--- src/rtl/lsu_unaligned.sv ---
// -----------------------------------------------------------------------------
// lsu_unaligned
//
// Load/store unit between the core datapath and the data-memory bus port.
// Accepts byte/half/word (and double on 64-bit buses) accesses at any byte
// address. It produces aligned bus addresses, byte enables and lane-shifted
// store data. Load data is reassembled and sign/zero-extended before it is
// returned, so the core's MemtoReg path gets a finished value.
//
// Build option:
//   LSU_SPLIT_ACCESS_EN  defined   : an access that crosses a bus-word boundary
//                                    becomes two back-to-back bus transactions.
//                        undefined : any access whose offset is not a multiple
//                                    of its size completes with resp_err and
//                                    makes no bus request.
//
// Parameters:
//   DATA_W  bus/register width, 32 or 64
//   ADDR_W  byte address width
//
// Ports:
//   clk, res (async, active-low)
//   req_valid/req_ready/req_we/req_size/req_signed/req_adr/req_wdata : core request
//   resp_valid/resp_rdata/resp_err                                    : core response
//   data_req/data_gnt/data_adr/data_we/data_be/data_wdata             : bus request
//   data_rdata/data_r_valid                                           : bus response
// -----------------------------------------------------------------------------
module lsu_unaligned #(
    parameter int DATA_W = 32,
    parameter int ADDR_W = 32
) (
    input  logic                  clk,
    input  logic                  res,
    input  logic                  req_valid,
    output logic                  req_ready,
    input  logic                  req_we,
    input  logic [1:0]            req_size,
    input  logic                  req_signed,
    input  logic [ADDR_W-1:0]     req_adr,
    input  logic [DATA_W-1:0]     req_wdata,
    output logic                  resp_valid,
    output logic [DATA_W-1:0]     resp_rdata,
    output logic                  resp_err,
    output logic                  data_req,
    input  logic                  data_gnt,
    output logic [ADDR_W-1:0]     data_adr,
    output logic                  data_we,
    output logic [DATA_W/8-1:0]   data_be,
    output logic [DATA_W-1:0]     data_wdata,
    input  logic [DATA_W-1:0]     data_rdata,
    input  logic                  data_r_valid
);

    localparam int NB     = DATA_W / 8;
    localparam int LOG_NB = $clog2(NB);

    typedef enum logic [2:0] {
        IDLE  = 3'd0,
        REQ0  = 3'd1,
        WAIT0 = 3'd2,
        REQ1  = 3'd3,
        WAIT1 = 3'd4,
        RESP  = 3'd5
    } state_t;

    state_t state, state_nxt;

    // Sign/zero extension of the low (1<<size) bytes. A full-width access
    // keeps every byte, so it comes back unextended.
    function automatic logic [DATA_W-1:0] extend_load(
        input logic [DATA_W-1:0] raw,
        input logic [1:0]        size,
        input logic              sgn
    );
        logic [DATA_W-1:0] r;
        logic              s;
        int                nbytes;
        nbytes = 1 << size;
        case (size)
            2'd0:    s = raw[7];
            2'd1:    s = raw[15];
            2'd2:    s = raw[31];
            default: s = raw[DATA_W-1];
        endcase
        for (int i = 0; i < NB; i++) begin
            r[8*i +: 8] = (i < nbytes) ? raw[8*i +: 8] : {8{s & sgn}};
        end
        return r;
    endfunction

    // ---------------- request decode (IDLE) ----------------
    logic              ready_q;
    logic              accept;
    logic [LOG_NB-1:0] req_off;
    logic [3:0]        req_n;
    logic              size_bad;
    logic              req_err;

    assign req_ready = ready_q && (state == IDLE);
    assign accept    = req_valid && req_ready;
    assign req_off   = req_adr[LOG_NB-1:0];
    assign req_n     = 4'(1) << req_size;
    assign size_bad  = (req_size == 2'd3) && (DATA_W == 32);

`ifdef LSU_SPLIT_ACCESS_EN
    logic [4:0] off_plus_n;
    logic       req_split;
    assign off_plus_n = 5'(req_off) + 5'(req_n);
    assign req_split  = off_plus_n > 5'(NB);
    assign req_err    = size_bad;
`else
    logic misaligned;
    assign misaligned = (4'(req_off) & (req_n - 4'd1)) != 4'd0;
    assign req_err    = size_bad || misaligned;
`endif

    // ---------------- captured request / beats ----------------
    logic                we_q;
    logic [1:0]          size_q;
    logic                sgn_q;
    logic                err_q;
    logic [LOG_NB-1:0]   off_q;
    logic [ADDR_W-1:0]   base_q;
    logic [DATA_W-1:0]   wdata_q;
    logic [DATA_W-1:0]   beat0_q;
`ifdef LSU_SPLIT_ACCESS_EN
    logic                split_q;
    logic [DATA_W-1:0]   beat1_q;
`endif

    always_ff @(posedge clk or negedge res) begin
        if (!res) begin
            state   <= IDLE;
            ready_q <= 1'b0;
            we_q    <= 1'b0;
            size_q  <= 2'd0;
            sgn_q   <= 1'b0;
            err_q   <= 1'b0;
`ifdef LSU_SPLIT_ACCESS_EN
            split_q <= 1'b0;
`endif
        end else begin
            state   <= state_nxt;
            ready_q <= 1'b1;
            if (accept) begin
                we_q    <= req_we;
                size_q  <= req_size;
                sgn_q   <= req_signed;
                err_q   <= req_err;
`ifdef LSU_SPLIT_ACCESS_EN
                split_q <= req_split;
`endif
            end
        end
    end

    // Datapath registers carry no reset: every use is qualified by FSM state.
    always_ff @(posedge clk) begin
        if (accept) begin
            off_q   <= req_off;
            base_q  <= req_adr & ~ADDR_W'(NB - 1);
            wdata_q <= req_wdata;
        end
        if (state == WAIT0 && data_r_valid) beat0_q <= data_rdata;
`ifdef LSU_SPLIT_ACCESS_EN
        if (state == WAIT1 && data_r_valid) beat1_q <= data_rdata;
`endif
    end

    // ---------------- lane steering ----------------
    logic [3:0]        n_q;
    logic [2*NB-1:0]   mask_wide;
    logic [DATA_W-1:0] rd_raw;

    assign n_q       = 4'(1) << size_q;
    assign mask_wide = ((2*NB)'(1) << n_q) - (2*NB)'(1);

`ifdef LSU_SPLIT_ACCESS_EN
    logic [LOG_NB:0]   be_sh1;
    logic [LOG_NB+3:0] wd_sh1;
    assign be_sh1 = (LOG_NB+1)'(NB) - {1'b0, off_q};
    assign wd_sh1 = (LOG_NB+4)'(DATA_W) - {1'b0, off_q, 3'b000};
    // Bytes past the first beat come from the low lanes of beat1.
    assign rd_raw = DATA_W'({beat1_q, beat0_q} >> {off_q, 3'b000});
`else
    assign rd_raw = beat0_q >> {off_q, 3'b000};
`endif

    // ---------------- next state / outputs ----------------
    always_comb begin
        state_nxt  = state;
        data_req   = 1'b0;
        data_adr   = '0;
        data_we    = 1'b0;
        data_be    = '0;
        data_wdata = '0;
        resp_valid = 1'b0;
        resp_err   = 1'b0;
        resp_rdata = '0;
        case (state)
            IDLE: begin
                if (accept) state_nxt = req_err ? RESP : REQ0;
            end
            REQ0: begin
                data_req   = 1'b1;
                data_adr   = base_q;
                data_we    = we_q;
                data_be    = NB'(mask_wide << off_q);
                data_wdata = wdata_q << {off_q, 3'b000};
                if (data_gnt) state_nxt = WAIT0;
            end
            WAIT0: begin
`ifdef LSU_SPLIT_ACCESS_EN
                if (data_r_valid) state_nxt = split_q ? REQ1 : RESP;
`else
                if (data_r_valid) state_nxt = RESP;
`endif
            end
`ifdef LSU_SPLIT_ACCESS_EN
            REQ1: begin
                data_req   = 1'b1;
                data_adr   = base_q + ADDR_W'(NB);
                data_we    = we_q;
                data_be    = NB'(mask_wide >> be_sh1);
                data_wdata = wdata_q >> wd_sh1;
                if (data_gnt) state_nxt = WAIT1;
            end
            WAIT1: begin
                if (data_r_valid) state_nxt = RESP;
            end
`endif
            RESP: begin
                resp_valid = 1'b1;
                resp_err   = err_q;
                if (!err_q && !we_q) resp_rdata = extend_load(rd_raw, size_q, sgn_q);
                state_nxt  = IDLE;
            end
            default: state_nxt = IDLE;
        endcase
    end

endmodule

--- config.mk ---
export PLATFORM = ihp-sg13g2
export DESIGN_NAME = lsu_unaligned
export DESIGN_NICKNAME = d
export VERILOG_FILES = /design/src/rtl/lsu_unaligned.sv
export SDC_FILE = /design/constraint.sdc
export NUM_CORES = 1
export LEC_CHECK = 0
export ABC_AREA = 0
export BUFFER_PORTS_ARGS = -buffer_cell sg13g2_buf_2
export CELL_PAD_IN_SITES_DETAIL_PLACEMENT = 2
export CELL_PAD_IN_SITES_GLOBAL_PLACEMENT = 2
export CORE_MARGIN = 20
export CORE_UTILIZATION = 31
export DETAILED_ROUTE_END_ITERATION = 10
export PLACE_DENSITY_LB_ADDON = 0.15
export SETUP_SLACK_MARGIN = 0.05
export SLEW_MARGIN = 10
export SYNTH_ARGS = -nofsm -noshare
export SYNTH_HDL_FRONTEND = slang
export SYNTH_SLANG_ARGS = --single-unit
--- constraint.sdc ---
create_clock -name clk -period 0.9 [get_ports clk]
set_input_delay 0.135 -clock clk [delete_from_list [all_inputs] [get_ports clk]]
set_output_delay 0.135 -clock clk [all_outputs]
set_load 0.005 [all_outputs]
Word-level counts from Yosys, hierarchy flattened
Cells that the tools add are included.
{ "totals": {"regBits": 105, "latch_bits": 0, "ram_bits": 0, "mem_bits_ro": 0, "inputBits": 105, "wordCells": 65, "mem_count": 0} }
{ "op_classes": {"n_addsub": 2, "mul": 0, "n_div": 0, "n_lt_le_gt_ge": 4, "eq_ne": 8, "shift": 7, "n_mux": 21, "bitwise_logic": 2, "reduce_logical": 11} }
{ "op_table": {"columns": ["op", "n"], "rows": [
  ["$mux 32", 4],
  ["$lt 3x32->1 const A", 2],
  ["$lt 1x32->1 const A", 1],
  ["$lt 2x32->1 const A", 1],
  ["$mux 8", 4],
  ["$shl 1x2->32 const A", 1],
  ["$shl 32x5->32", 1],
  ["$shr 32x5->32", 1],
  ["$mux 3", 4],
  ["$pmux 3 s3", 1],
  ["$shl 1x2->4 const A", 2],
  ["$shl 1x4->8 const A", 1],
  ["$shl 8x2->4", 1],
  ["$sub 8x2->8 const B", 1],
  ["$mux 1", 6],
  ["$ne 2x2->1 const B", 3],
  ["$and 2x4->4", 1],
  ["$logic_and 1x1->1", 4],
  ["$mux 4", 1],
  ["$reduce_bool 4->1", 1],
  ["$sub 4x1->4 const B", 1],
  ["$eq 3x1->1 const B", 1],
  ["$eq 3x2->1 const B", 1],
  ["$eq 3x3->1 const B", 1],
  ["9 further kinds", 10]
]} }

Depth between registers and ports, before layout
Gate-level depths: netlist of the first run.
{ "logic_depth": {"depth_word": 8, "depth_mapped": 8, "ltp_nobuf": 4} }

Worst setup path after synthesis of the first run
Ideal clock, no wire load.
{ "synth_path": {"kind": "register to output", "start": "reg state[0]", "end": "out resp_rdata[21]", "arrival_ns": 0.893, "required_time_ns": 0.765, "slack_ns": -0.128, "path_stages_with_launch": 9, "n_path_buf": 4, "cell_sequence": "dfrbpq_1 -> buf_16 -> nand3b_1 -> buf_4 -> nor2_2 -> nand3_1 -> buf_4 -> buf_8 -> o21ai_1"} }
{ "synth_between": {"elab_chain_cells": 2} }
{ "synth_lines": {"columns": ["item", "line", "rtl"], "rows": [
  ["from (decl)", "66", "state_t state, state_nxt;"],
  ["from (signal assigned)", "143", "state <= state_nxt;"],
  ["$eq 3x3->1", "200", "case (state)"],
  ["$mux 32", "200", null],
  ["to (decl)", "42", "output logic [DATA_W-1:0] resp_rdata,"]
]} }
Every way passes these cells.

Worst setup path in the final report of the first run
{ "layout_path": {"start": "reg off_q[1]", "end": "out resp_rdata[30]"} }
{ "layout_between": {"elab_chain_cells": 8} }
{ "layout_lines": {"columns": ["item", "line", "rtl"], "rows": [
  ["from (decl)", "122", "logic [LOG_NB-1:0] off_q;"],
  ["from (signal assigned)", "160", "off_q <= req_off;"],
  ["$shr 32x5->32 *", "186", "assign rd_raw = beat0_q >> {off_q, 3'b000};"],
  ["$pmux 1 s2", "79", "case (size)"],
  ["$mux 1", "235", "if (!err_q && !we_q) resp_rdata = extend_load(rd_raw, size_q, sgn_q);"],
  ["$mux 1", "200", null],
  ["$and 1x1->1", "86", "r[8*i +: 8] = (i < nbytes) ? raw[8*i +: 8] : {8{s & sgn}};"],
  ["$mux 8 *", "86", null],
  ["$mux 32 *", "235", null],
  ["$mux 32 *", "200", null]
]} }
Every way passes the cells marked *; elsewhere a longest branch is shown, timed or not. The select of a mux whose other input is x is not followed.

==> results.md, run 1 <==
- Status: finished with violations
- Failing checks: fanout limit, setup timing
- Rows: 47
- Antenna Violating Nets Remaining: 0
- Total clock sinks: 105
- CP max stage delay: 0.22 ns
- Reg-to-reg slack, setup: -0.24 ns
- Filler cell count: 2027
- Hold EP: beat0_q[19]
- Final Max Tran Viols: 0
- DRC violations left: 0
- Distinct cells, synth: 34
- CTS Buf Count: 17
- Clk root buf: buf_8
- Clk buf depth: 2
- Die height: 223 µm
- Max-Cap Viols: 0
- Leak: 1140 nW
- Gate Count Post-Synth: 524
- Worst R2R Path Depth: 8
- Worst-path clk slew: 0.03 ns
- Initial antenna violation count: 0
- First-pass DRT Iterations: 4
- Final Non-Filler Cells: 967
- Die X-Extent: 223 µm
- #FFs+latches synth: 105
- TAP cells: 0
- Metal4 Use GR: 0.161%
- Worst Hold Class: in -> reg
- WP buf/inv: 3
- Final hold violation count: 0
- Final Power: 25.2 mW
- Dpl cell area: 13800 µm²
- Gr usage total: 7.82%
- Worst skew pair latency: 0.30 ns
- PortBufs: 207
- Yosys warning total: 1
- Setup CP Type: reg -> out
- CP Cell Sequence: buf_8, nand2b_2, nor4_2, buf_2, nand2_2, o21ai_1, buf_2
- Synthesized area per cell: 19.8 µm²
- Vias in the first global route: 5777
- Worst Setup End Kind: primary output
- Data required, critical path: 0.76 ns
- Busiest grt layer: Metal2
- Worst r2r src: state[0]
- Cell depth of the worst hold path: 2
- H-tree depth: 4
- Crit path max-delay cell type: nor4_2
- Setup Viol. Count Final: 206
- Final cycle utilization of the critical path: 163%
- VDD IR max: 19.3 mV
- Routability congestion estimate: 0.561
- Cell mode on critical path: buf_2
- Sequential cell area fraction in the yosys report: 49.7%
- Relative slew margins: 92.0%
- Total gr overflow: 0
- # nets final: 1067
- Tmin final: 1.47 ns
- Power per Cell Area: 1570 nW/µm²
- Initial core utilization: 31.9%
- Largest net degree at the start of global routing: 17
- DP HPWL: 24.0 mm
- Vias per Instance: 5.23
- Ratio of cells with drive above 1 in the final layout: 40.0%
- Setup ws final: -0.567 ns
- Setup crit start kind: flip-flop
- Iteration-0 DRC Markers: 192
- First-pass GRT wire length: 43.2 mm
- Skew final: 0.00260 ns
- Wirelength per Cell: 31.0 µm
- Hold Crit Start: data_rdata[19]
- Post-synthesis cell area: 10400 µm²
- Final Instance Area: 16000 µm²
- CTS tree: built
- WL final: 30.0 mm
- RSZ-0062 raised after global routing: true
- Max-fanout violation count: 1
- Via count: 5059
- Syn-to-layout area delta: 54.8%
- Most common cell after layout, fill and taps aside: buf_2
- Worst path arrival time: 1.33 ns
- Critical Path Fanout Max: 4
- Fmax: 0.682 GHz
- Die area: 49600 µm²
- Metal2 Resource Use GR: 19.2%
- Delay-heaviest family, CP: simple AND/OR/NAND/NOR gates
- GR Layer Usage Metal3: 12.6%
- Worst-Margin Slew: 0.200 ns
- Total core area: 32400 µm²
- Placed Cells: 896
- Most frequent cells in the layout: buf_2, mux2_1, dfrbpq_1
- Worst R2R End: wdata_q[8]
- Number of diodes: 0
- # IOs: 210
-- where the power goes --
part / internal (mW) / switching (mW) / total, mW
combinational: 6.27 / 4.22 / 10.5
clock: 2.69 / 1.42 / 4.11
sequential: 9.49 / 1.10 / 10.6
-- layout make-up --
cell class,instances,area (µm²),area share [%]
multi-input combinational,363,4810,30.0
inverter,7,70.8,0.441
timing repair buffer,369,4490,28.0
clock inverter,7,38.1,0.238
sequential,105,5150,32.1
tie,99,719,4.48
clock buffer,17,749,4.67
-- repair_timing --
| action | 4_1_cts | 5_1_grt |
|---|---|---|
| gates resized for setup | 93 | 31 |
| setup endpoints to repair | 206 | 207 |
| pin swaps | 22 | 18 |
| endpoints found under the hold margin | 1 | 12 |
| hold buffers | 1 | 12 |
| setup buffers | 20 | 14 |
-- metrics by stage --
step	hold WS, ns	utilization, %	TNS (ns)	worst slack [ns]
after floorplan	0.232	-	-4.19	-0.0910
after global placement	0.308	42.6	-27.72	-0.209
after detailed placement	0.312	42.6	-33.52	-0.366
after CTS	0.000672	47.7	-76.61	-0.635
after global routing	-0.0000711	49.5	-83.63	-0.671
final	0.0268	49.5	-66.81	-0.567
-- synth_stat cells --
master / count / share of area [%]
or2_2: 3 / 0.32
buf_1: 8 / 0.56
nor2_2: 3 / 0.32
or2_1: 3 / 0.26
nand3_1: 2 / 0.18
a221oi_1: 3 / 0.42
o21ai_1: 27 / 2.4
nand2_1: 20 / 1.4
buf_4: 17 / 2.4
nand4_1: 1 / 0.11
dfrbpq_1: 105 / 50
nand2b_1: 2 / 0.18
inv_1: 5 / 0.26
or3_1: 1 / 0.12
nor4_2: 1 / 0.21
inv_2: 2 / 0.14
nor3_2: 1 / 0.16
buf_8: 4 / 0.91
nor3_1: 18 / 1.6
buf_16: 1 / 0.44
nor2b_2: 1 / 0.12
nand2b_2: 1 / 0.14
nand2_2: 1 / 0.11
tielo: 1 / 0.070
nor2_1: 50 / 3.5
mux2_1: 141 / 25
a21oi_1: 14 / 1.2
nand3b_1: 3 / 0.37
nor4_1: 1 / 0.11
buf_2: 17 / 1.5
tiehi: 1 / 0.070
and3_1: 1 / 0.12
and2_1: 49 / 4.3
a22oi_1: 16 / 1.7
-- cells by family (layout without fill, tap and decap cells) --
family	Yosys count	count (layout)	share of synthesized area, %
and+or+nand+nor	162	162	13.6
muxes	141	141	24.7
DFF	105	105	49.7
AOI/OAI and AO/OA	60	60	5.69
buffers and inverters	54	400	6.19
other	2	99	0.140
-- per-layer routing --
| metal | routed length [µm] | vias to the layer above | share of wire, % |
|---|---|---|---|
| Metal5 | 0 | - | 0 |
| Metal1 | - | 2674 | - |
| Metal3 | 13200 | 46 | 44 |
| Metal4 | 391 | 0 | 1.3 |
| Metal2 | 16400 | 2339 | 55 |
-- worst max path at each step --
stage	from	endpoint	slack, ns	cells past startpoint
finish	off_q[1]	resp_rdata[30]	-0.57	7
global route	state[0]	resp_rdata[30]	-0.67	8
CTS	state[1]	resp_rdata[30]	-0.64	8
detailed placement	off_q[1]	resp_rdata[30]	-0.37	7
global placement	state[1]	data_adr[12]	-0.21	8
floorplan	state[0]	resp_rdata[21]	-0.09	8
-- sequential cells by signal (all words and copies together) (netlist names) --
name,cells
beat0_q,32
wdata_q,32
base_q,30
state,3
off_q,2
size_q,2
err_q,1
ready_q,1
sgn_q,1
we_q,1
Power figures use the tool's default switching activity.
==> run 2, diff against run 1 <==
SETUP_SLACK_MARGIN = 0.2   (was 0.05)
==> results.md, run 2 (synthesized netlist as in run 1, its figures left out) <==
- Status: finished with violations
- Failing checks: fanout limit, setup timing
- Worst Setup End Kind: flip-flop
- Worst R2R Path Depth: 17
- Reg-to-reg slack, setup: -0.66 ns
- Pre-CTS setup slack: -0.296 ns
- Worst Hold Class: in -> reg
- Clk root buf: buf_8
- # IOs: 210
- RSZ-0062 raised after global routing: true
- Max-fanout violation count: 1
- Worst r2r src: state[1]
- Relative slew margins: 92.4%
- Die height: 223 µm
- First-pass GRT wire length: 45.4 mm
- Rows: 47
- Vias per Instance: 5.32
- Number of diodes: 0
- CTS tree: built
- Most common cell after layout, fill and taps aside: buf_2
- Filler cell count: 1907
- Final Power: 27.5 mW
- Worst skew pair latency: 0.30 ns
- H-tree depth: 4
- DRC violations left: 0
- Hold EP: beat0_q[27]
- # nets final: 1116
- Initial antenna violation count: 0
- Power per Cell Area: 1580 nW/µm²
- Worst R2R End: state[1]
- Sequential cell area: 5150 µm²
- Die area: 49600 µm²
- Setup CP Type: reg -> reg
- Leak: 1100 nW
- Syn-to-layout area delta: 68.3%
- TAP cells: 0
- Hold Crit Start: data_rdata[27]
- Skew final: 0.00356 ns
- Total gr overflow: 0
- Max-Cap Viols: 0
- PortBufs: 207
- Worst-Margin Slew: 0.191 ns
- Final Max Tran Viols: 0
- Multi-input logic area: 4850 µm²
- Die X-Extent: 223 µm
- Clk buf depth: 2
- Gr usage total: 8.29%
- Setup crit start kind: flip-flop
- Ratio of cells with drive above 1 in the final layout: 40.6%
- Initial core utilization: 31.9%
- First-pass DRT Iterations: 4
- Placed Cells: 896
- Final core occ: 53.8%
- Via count: 5403
- Wirelength per Cell: 32.8 µm
- Vias in the first global route: 5974
- Iteration-0 DRC Markers: 207
- Setup tns final: -82.44 ns
- Fmax: 0.643 GHz
- VDD IR max: 21.7 mV
- Tmin final: 1.56 ns
- Final hold violation count: 0
- Most frequent cells in the layout: buf_2, mux2_1, dfrbpq_1
- Worst-path clk slew: 0.03 ns
- Regs by FF count: beat0_q (32), wdata_q (32), base_q (30)
- Data required, critical path: 1.08 ns
- Worst path arrival time: 1.73 ns
- Routability congestion estimate: 0.562
- DP HPWL: 24.3 mm
- Total core area: 32400 µm²
- Cell depth of the worst hold path: 2
- Total clock sinks: 105
- Largest net degree at the start of global routing: 17
- WL final: 33.3 mm
- Critical Path Fanout Max: 2
- Antenna Violating Nets Remaining: 0
- CTS Buf Count: 17
- Setup ws final: -0.656 ns
- Setup Viol. Count Final: 207
- Final cycle utilization of the critical path: 173%
- Final Non-Filler Cells: 1016
## run 2: per-layer routing
metal / GRT usage [%] / routed length (µm)
Metal5: 0 / 0
Metal3: 13.1 / 13800
Metal2: 20.8 / 19100
Metal4: 0.0537 / 420
## run 2: per-stage QoR
step	hold WS [ns]	area (µm²)
floorplan	0.232	12000
global placement	0.308	14100
detailed placement	0.309	14100
CTS	0.00178	16200
global route	0.00314	17400
finish	0.0269	17400
## run 2: worst max path at each step
stage | start | end | slack [ns] | cells after the start
after global routing | state[1] | state[1] | -0.76 | 17
after detailed placement | off_q[0] | resp_rdata[17] | -0.30 | 6
after CTS | off_q[1] | resp_rdata[15] | -0.56 | 6
final | state[1] | state[1] | -0.66 | 17
after global placement | off_q[0] | resp_rdata[18] | -0.25 | 6
after floorplan | state[0] | resp_rdata[21] | -0.09 | 8
## run 2: power breakdown
| group | total, mW | internal, mW | switching, mW |
|---|---|---|---|
| clock | 4.15 | 2.69 | 1.46 |
| sequential | 10.7 | 9.50 | 1.19 |
| combinational | 12.7 | 7.88 | 4.80 |
| total | 27.5 | 20.1 | 7.45 |
## run 2: final cells by class
class                      instances  share of cell area (%)
clock buffer                      17                    4.30
clock inverter                     7                   0.219
inverter                           7                   0.500
multi-input combinational        363                    27.8
sequential                       105                    29.6
tie                               99                    4.12
timing repair buffer             418                    33.4
## run 2: repair_timing
item | CTS | global route
setup buffers | 36 | 22
setup endpoints to repair | 207 | 207
resized for setup | 103 | 45
pin swaps | 37 | 36
hold buffers | 0 | 38
endpoints found under the hold margin | 0 | 38
## run 2: worst max-delay path, stage by stage (launching register included)
cell	delay, ns
dfrbpq_2	0.19
buf_8	0.08
nor2b_2	0.07
buf_1	0.08
buf_1	0.07
buf_1	0.07
buf_1	0.07
buf_1	0.07
buf_1	0.07
buf_2	0.08
buf_2	0.08
buf_1	0.07
buf_1	0.07
buf_1	0.07
buf_1	0.07
buf_1	0.07
a21oi_2	0.07
nor2_2	0.08
